`config.mk`:
```
export PLATFORM = ihp-sg13g2
export DESIGN_NAME = pipelined_shifter
export DESIGN_NICKNAME = d
export VERILOG_FILES = /design/src/rtl/pipelined_shifter.sv
export SDC_FILE = /design/constraint.sdc
export NUM_CORES = 1
export LEC_CHECK = 0
export ABC_AREA = 1
export BUFFER_PORTS_ARGS = -buffer_cell sg13g2_buf_4
export CAP_MARGIN = 20
export CORE_ASPECT_RATIO = 0.6
export CORE_MARGIN = 24
export CORE_UTILIZATION = 35
export CTS_CLUSTER_SIZE = 7
export DETAILED_ROUTE_END_ITERATION = 6
export HOLD_SLACK_MARGIN = 0.12
export PLACE_DENSITY = 0.63
export SYNTH_ARGS = -nofsm -noshare
export SYNTH_HDL_FRONTEND = slang
export SYNTH_SLANG_ARGS = --single-unit
```
`constraint.sdc`:
```
create_clock -name clk -period 1.3 [get_ports clk]
set_clock_uncertainty 0.05 [all_clocks]
set_input_delay 0.26 -clock clk [delete_from_list [all_inputs] [get_ports clk]]
set_output_delay 0.26 -clock clk [all_outputs]
set_load 0.02 [all_outputs]
```
`src/rtl/pipelined_shifter.sv`:
```
// Pipelined barrel shifter (SLL/SRL/SRA) with one register stage per log2 shift level
// and a global-stall valid/ready handshake; the last stage register drives the outputs.
module pipelined_shifter #(
    parameter int WIDTH  = 32,
    parameter int LEVELS = $clog2(WIDTH)
) (
    input  logic             clk,
    input  logic             reset,
    input  logic             inValid,
    output logic             inReady,
    input  logic [WIDTH-1:0] dataA,
    input  logic [WIDTH-1:0] dataB,
    input  logic [5:0]       Signal,
    output logic             outValid,
    input  logic             outReady,
    output logic [WIDTH-1:0] dataOut
);

    typedef enum logic [1:0] {
        MODE_SLL = 2'd0,
        MODE_SRL = 2'd1,
        MODE_SRA = 2'd2,
        MODE_INV = 2'd3
    } mode_t;

    logic advance;

    // Request decode
    mode_t             in_mode;
    logic              in_fill;
    logic              in_ovf;
    logic [LEVELS-1:0] in_amt;

    always_comb begin
        in_mode = MODE_INV;
        case (Signal)
            6'b000000: in_mode = MODE_SLL;
            6'b000010: in_mode = MODE_SRL;
            6'b000011: in_mode = MODE_SRA;
            default:   in_mode = MODE_INV;
        endcase
        in_fill = (in_mode == MODE_SRA) && dataA[WIDTH-1];
        in_ovf  = |dataB[WIDTH-1:LEVELS];
        in_amt  = dataB[LEVELS-1:0];
    end

    // Per-stage registers; the last stage only needs valid and data
    logic              valid_reg [LEVELS];
    logic [WIDTH-1:0]  data_reg  [LEVELS];
    mode_t             mode_reg  [LEVELS-1];
    logic              fill_reg  [LEVELS-1];
    logic              ovf_reg   [LEVELS-1];
    logic [LEVELS-1:0] amt_reg   [LEVELS-1];

    // Stage inputs
    logic              src_valid [LEVELS];
    logic [WIDTH-1:0]  src_data  [LEVELS];
    mode_t             src_mode  [LEVELS];
    logic              src_fill  [LEVELS];
    logic              src_ovf   [LEVELS];
    logic [LEVELS-1:0] src_amt   [LEVELS];
    logic [WIDTH-1:0]  shifted   [LEVELS];

    assign outValid = valid_reg[LEVELS-1];
    assign dataOut  = data_reg[LEVELS-1];
    assign advance  = !outValid || outReady;
    assign inReady  = advance;

    generate
        for (genvar gi = 0; gi < LEVELS; gi++) begin : g_stage
            localparam int SH = 1 << gi;

            if (gi == 0) begin : g_src_in
                assign src_valid[gi] = inValid;
                assign src_data[gi]  = dataA;
                assign src_mode[gi]  = in_mode;
                assign src_fill[gi]  = in_fill;
                assign src_ovf[gi]   = in_ovf;
                assign src_amt[gi]   = in_amt;
            end else begin : g_src_reg
                assign src_valid[gi] = valid_reg[gi-1];
                assign src_data[gi]  = data_reg[gi-1];
                assign src_mode[gi]  = mode_reg[gi-1];
                assign src_fill[gi]  = fill_reg[gi-1];
                assign src_ovf[gi]   = ovf_reg[gi-1];
                assign src_amt[gi]   = amt_reg[gi-1];
            end

            // Amount is shifted down one bit per stage, so bit 0 always selects this level
            always_comb begin
                shifted[gi] = src_data[gi];
                if (src_amt[gi][0]) begin
                    if (src_mode[gi] == MODE_SLL)
                        shifted[gi] = {src_data[gi][WIDTH-1-SH:0], {SH{1'b0}}};
                    else
                        shifted[gi] = {{SH{src_fill[gi]}}, src_data[gi][WIDTH-1:SH]};
                end
            end

            if (gi < LEVELS - 1) begin : g_mid
                always_ff @(posedge clk) begin
                    if (reset) begin
                        valid_reg[gi] <= 1'b0;
                        data_reg[gi]  <= '0;
                        mode_reg[gi]  <= MODE_SLL;
                        fill_reg[gi]  <= 1'b0;
                        ovf_reg[gi]   <= 1'b0;
                        amt_reg[gi]   <= '0;
                    end else if (advance) begin
                        valid_reg[gi] <= src_valid[gi];
                        data_reg[gi]  <= shifted[gi];
                        mode_reg[gi]  <= src_mode[gi];
                        fill_reg[gi]  <= src_fill[gi];
                        ovf_reg[gi]   <= src_ovf[gi];
                        amt_reg[gi]   <= {1'b0, src_amt[gi][LEVELS-1:1]};
                    end
                end
            end else begin : g_last
                logic [WIDTH-1:0] final_data;

                always_comb begin
                    final_data = shifted[gi];
                    if (src_mode[gi] == MODE_INV)
                        final_data = '0;
                    else if (src_ovf[gi])
                        final_data = (src_mode[gi] == MODE_SRA) ? {WIDTH{src_fill[gi]}} : '0;
                end

                // Bubbles advance the valid bit but never overwrite the held result
                always_ff @(posedge clk) begin
                    if (reset) begin
                        valid_reg[gi] <= 1'b0;
                        data_reg[gi]  <= '0;
                    end else if (advance) begin
                        valid_reg[gi] <= src_valid[gi];
                        if (src_valid[gi])
                            data_reg[gi] <= final_data;
                    end
                end
            end
        end
    endgenerate

endmodule

```
==> out/qor.csv, run 1 <==
stage,metric,value,unit
outcome,outcome,finished with violations,
outcome,violations,fanout limit,
sta,hold_viol,0,
yosys,synth_comb_area_leader,simple AND/OR/NAND/NOR gates,
sta,drv_fanout,1,
worst_setup_path,critPathLaunchType,flop,
global_routing,grt_overflow,0,
floorplanning,dieArea,0.0830,mm2
placement,port_buffers,107,
yosys,synth_mux_area_frac,0,
yosys,ys_seq_area_frac,0.469,
worst_setup_path,r2r-start,valid_reg[4],
yosys,yosys.area.top_type,dfrbpq_1,
placement,placed_area,0.0236,mm2
yosys,synth_seq_cells,191,
layout,final_common_cell,nand2_1,
worst_hold_path,hold_depth,5,
worst_hold_path,hp-class,primary input to flop,
yosys,synth_top_area_share,0.469,
sta,slew_headroom,0.891,
layout,drive_gt1_frac,0.121,
floorplanning,initial_core_util,0.357,
floorplanning,die_h,233,um
layout,design_area,0.0260,mm2
sta,min_period,1.22,ns
floorplanning,core,0.0559,mm2
clock_network,post-cts-setup-buffer-count,0,
worst_setup_path,r2r-end,fill_reg[0],
yosys,synth_cells,1517,
yosys,ys.warnings.count,1,
route,ant_nets,0,
placement,dp_hpwl,35100,um
worst_setup_path,crit_type,flop to flop,
worst_setup_path,endpoint_kind,flop,
clock_network,cts.sinks,191,
sta,rsz0062_at_grt,no,
layout,diodes,0,
sta,max_freq,820,MHz
clock_network,cts_buffer_depth,3,
yosys,avgSynthCellArea,13.2,um2
layout,most-common-layout-cells,"nand2_1, o21ai_1, tiehi",
global_routing,grt_pass1_wl,69100,um
worst_setup_path,ff2ff_setup_slack,0.08,ns
route,first_pass_iters,4,
floorplanning,ioPinCount,108,
global_routing,grt_max_degree,17,
floorplanning,dieWidth,356,um
global_routing,track_usage,0.0685,
route,wirelength,42900,um
route,vias_per_cell,5.27,
clock_network,cts_tree,done,
power,power_density,658,mW/mm2
yosys,synth_xor_area_frac,0,
route,vias,10321,
worst_setup_path,critPathRequiredTime,1.41,ns
placement,place_congestion,0.559,
sta,tightest_slew,0.274,ns
power,ir_drop,19.2,mV
worst_setup_path,critPathArrivalTime,1.33,ns
sta,tns,0,ns
route,drcViolationCount,0,
route,drtIter0Drc,366,
floorplanning,nWellTaps,0,
power,total_leakage_power,2020,nW
clock_network,root_buffer,buf_16,
clock_network,path_clk_slew,0.02,ns
yosys,synth_compound_area_frac,0.195,
floorplanning,fp-row-count,48,
layout,nets,2032,
yosys,synthSimpleGateAreaFrac,0.230,
sta,finalWorstSetupSlack,0.0802,ns
global_routing,antenna_found_initial,0,
clock_network,h-tree-depth,5,
clock_network,clock_latency,0.29,ns
clock_network,numCtsBuffers,49,
sta,hold_ws,0.171,ns
yosys,synth_area_leaders,"dfrbpq_1, nand2_1, o21ai_1, inv_1, a21oi_1",
sta,setup_viol,0,
route,metal3_length,21700,um
yosys,synth_area,0.0200,mm2
power,power,17.1,mW
sta,post-route-period-util,0.938,
route,wirelength_metal2,20300,um
route,wl_metal4,702,um
yosys,ys.flop_type,dfrbpq_1,
worst_setup_path,reg2reg_depth,8,
run,cap_violations,0,
worst_setup_path,cp_max_fo,8,
placement,dp_slack,-0.190,ns
layout,largest_reg_flops,160,
layout,synthToLayoutAreaGrowth,30.0,%
worst_hold_path,worstHoldStart,dataA[3],
sta,slew_viol_final,0,
yosys,ys_types,25,
route,wl_per_cell,21.9,um
global_routing,grt_pass1_vias,11103,
worst_hold_path,min_to,data_reg[0][3],
-- synth_stat cells (2+ instances only) --
master    number
dfrbpq_1     191
buf_2         48
o21ai_1      325
inv_4          3
nor4_1         6
nand2_1      469
nor2_1        36
buf_4         11
buf_8          7
inv_1        176
nand3_1       80
a21oi_2        2
buf_1         41
inv_2          9
nor3_2         2
a21oi_1       99
nor2_2         4
-- power by group --
part | switching, mW | internal (mW)
logic | 0.687 | 0.432
clock network | 2.13 | 5.46
registers | 0.0961 | 8.26
-- worst max-delay path, cell delays in order, from the launching register on --
cell and delay [ns]:
dfrbpq_1 0.17, nor2b_2 0.09, nor2_2 0.10, buf_8 0.12, buf_8 0.08, buf_2 0.14, buf_2 0.15, nand3_1 0.12
o21ai_1 0.06
-- layer usage --
metal / share of wire / GRT usage / vias to the layer above
Metal1: - / - / 5711
Metal2: 0.47 / 0.144 / 4453
Metal3: 0.51 / 0.129 / 151
Metal5: 0.0054 / 0.00111 / -
Metal4: 0.016 / 0.000714 / 6
-- per-stage QoR --
step	util	instances
6_report	0.464	1957
3_3_place_gp	0.422	1899
4_1_cts	0.464	1957
5_1_grt	0.464	1957
3_5_place_dp	0.422	1900
2_1_floorplan	-	1707
-- cells by family (layout without fill, tap and decap cells) --
group                  Yosys count  count (layout)
and+or+nand+nor                603             603
AOI/OAI and AO/OA              427             427
buffers and inverters          295             545
DFF                            191             191
other                            1             191
-- final cells by class --
type	instances	area, um2
fill	3427	30000
sequential	191	9360
multi-input combinational	1030	8490
timing repair buffer	307	3440
clock buffer	49	2220
tie	191	1390
inverter	188	1060
clock inverter	1	5.44
-- how the worst max path moves through the flow --
stage	start	to	slack, ns	cells past startpoint
after CTS	valid_reg[4]	fill_reg[0]	0.02	8
after global placement	Signal[2]	data_reg[0][12]	0.03	8
after floorplan	valid_reg[4]	data_reg[1][10]	0.24	8
after global routing	valid_reg[4]	fill_reg[0]	0.005	8
final	valid_reg[4]	fill_reg[0]	0.08	8
after detailed placement	outReady	fill_reg[0]	-0.19	9
-- repair_timing --
action / CTS / global route
hold buffers: 7 / 0
resized for setup: 1 / 4
endpoints found under the hold margin: 7 / 0
endpoints found under the setup margin: 12 / 16
Power figures use the tool's default switching activity.
==> inputs of run 2 (changes only) <==
--- a/config.mk
+++ b/config.mk
@@ -14,6 +14,7 @@
 export CTS_CLUSTER_SIZE = 7
 export DETAILED_ROUTE_END_ITERATION = 6
 export HOLD_SLACK_MARGIN = 0.12
+export MAX_ROUTING_LAYER = Metal4
 export PLACE_DENSITY = 0.63
 export SYNTH_ARGS = -nofsm -noshare
 export SYNTH_HDL_FRONTEND = slang
==> run 2 against run 1 <==
  * The flow still finishes with violations (fanout limit)
  * Power hardly changed
  * Die area unchanged
  * Wire length barely moved
  * Largest cell class unchanged
  * Core utilization did not move
  * Design area stayed put
  * Sequential share of layout area unchanged
  * Largest power group unchanged
==> out/qor.csv, run 2 (synthesized netlist as in run 1, its figures left out) <==
stage,metric,value,unit,change
layout,synthToLayoutAreaGrowth,30.0,%,unchanged
floorplanning,die_h,233,um,unchanged
global_routing,antenna_found_initial,0,,unchanged
sta,drv_fanout,1,,unchanged
sta,post-route-period-util,0.936,,was 0.938
sta,hold_viol,0,,unchanged
clock_network,cts.sinks,191,,unchanged
power,total_leakage_power,2020,nW,unchanged
placement,dp_hpwl,35100,um,unchanged
floorplanning,core,0.0559,mm2,unchanged
layout,drive_gt1_frac,0.121,,unchanged
layout,most-common-layout-cells,"nand2_1, o21ai_1, tiehi",,unchanged
worst_setup_path,critPathLaunchType,flop,,unchanged
clock_network,root_buffer,buf_16,,unchanged
worst_setup_path,cp_max_fo,8,,unchanged
floorplanning,ioPinCount,108,,unchanged
outcome,outcome,finished with violations,,unchanged
worst_setup_path,endpoint_kind,flop,,unchanged
sta,slew_viol_final,0,,unchanged
layout,nets,2032,,unchanged
clock_network,numCtsBuffers,49,,unchanged
layout,final_cells,1957,,unchanged
route,first_pass_iters,4,,unchanged
placement,place_inst,1900,,unchanged
route,ant_nets,0,,unchanged
run,cap_violations,0,,unchanged
global_routing,grt_max_degree,17,,unchanged
clock_network,cts_tree,done,,unchanged
route,wl_per_cell,21.9,um,about the same
floorplanning,fp-row-count,48,,unchanged
layout,final_common_cell,nand2_1,,unchanged
global_routing,track_usage,0.0947,,was 0.0685
clock_network,cts_buffer_depth,3,,unchanged
route,vias,10335,,about the same
floorplanning,dieArea,0.0830,mm2,unchanged
worst_setup_path,crit_type,flop to flop,,unchanged
sta,max_freq,822,MHz,was 820 MHz
route,wirelength,42900,um,about the same
floorplanning,dieWidth,356,um,unchanged
sta,min_period,1.22,ns,about the same
placement,place_congestion,0.697,,was 0.559
route,drcViolationCount,0,,unchanged
outcome,violations,fanout limit,,unchanged
floorplanning,nWellTaps,0,,unchanged
global_routing,grt_pass1_wl,69300,um,was 69100 um
worst_setup_path,critPathRequiredTime,1.41,ns,about the same
route,wirelength_metal2,20400,um,was 20300 um
worst_hold_path,hp-class,primary input to flop,,unchanged
placement,port_buffers,107,,unchanged
sta,tightest_slew,0.282,ns,was 0.274 ns
global_routing,grt_pass1_vias,11184,,was 11.1k
sta,rsz0062_at_grt,no,,unchanged
sta,setup_viol,0,,unchanged
sta,slew_headroom,0.888,,was 0.891
worst_setup_path,critPathArrivalTime,1.33,ns,about the same
floorplanning,initial_core_util,0.357,,unchanged
power,ir_drop,19.5,mV,was 19.2 mV
global_routing,grt_overflow,0,,unchanged
layout,largest_reg_flops,160,,unchanged
route,metal3_length,21800,um,was 21700 um
clock_network,clock_latency,0.29,ns,about the same
route,drtIter0Drc,421,,was 366
layout,diodes,0,,unchanged
clock_network,path_clk_slew,0.02,ns,about the same
power,power,17.1,mW,about the same
power,power_density,658,mW/mm2,about the same
clock_network,post-cts-setup-buffer-count,0,,unchanged
route,wl_metal4,740,um,was 702 um
clock_network,h-tree-depth,5,,unchanged
route,vias_per_cell,5.28,,was 5.27
## run 2: final timing paths
kind | start | depth (start not counted) | to | slack [ns]
max | valid_reg[4] | 8 | fill_reg[0] | 0.08
min | dataA[3] | 5 | data_reg[0][3] | 0.17
max reg2reg | valid_reg[4] | 8 | fill_reg[0] | 0.08
min reg2reg | amt_reg[1][2] | 2 | amt_reg[1][2] | 0.24
## run 2: area by class of cell
type                    instances  area [um2]
tie cells                     191        1390
clock inverters                 1        5.44
multi-input cells            1030        8490
inverters                     188        1060
flip-flops and latches        191        9360
repair buffers                307        3440
clock buffers                  49        2220
fillers                      3427       30000
## run 2: power by group
group	internal (mW)	total (mW)	switching (mW)
sequential	8.26	8.36	0.0948
combinational	0.432	1.12	0.688
clock	5.46	7.59	2.12
## run 2: critical path, cell delays in order (launching register included)
cell and delay [ns]:
dfrbpq_1 0.17, nor2b_2 0.09, nor2_2 0.09, buf_8 0.11, buf_8 0.08, buf_2 0.14, buf_2 0.15, nand3_1 0.12
o21ai_1 0.06
## run 2: stage by stage
step	setup slack [ns]	area (um2)	util	hold slack, ns	setup TNS [ns]
floorplan	0.242	21300	-	0.218	0
global placement	0.0323	23600	0.422	0.226	0
detailed placement	-0.190	23600	0.422	0.234	-3.74
CTS	0.0163	25900	0.464	0.136	0
global route	0.00481	26000	0.464	0.172	0
finish	0.0828	26000	0.464	0.169	0
## run 2: what timing repair did
| action | in CTS | in global routing |
|---|---|---|
| endpoints found under the setup margin | 12 | 16 |
| hold buffers | 7 | 0 |
| gates cloned | 0 | 0 |
| endpoints found under the hold margin | 7 | 0 |
| resized for setup | 1 | 4 |
## run 2: per-layer routing
layer,global-route usage,part of all wire
Metal2,0.145,0.47
Metal3,0.129,0.51
Metal4,0.000561,0.017
Metal5,-,0
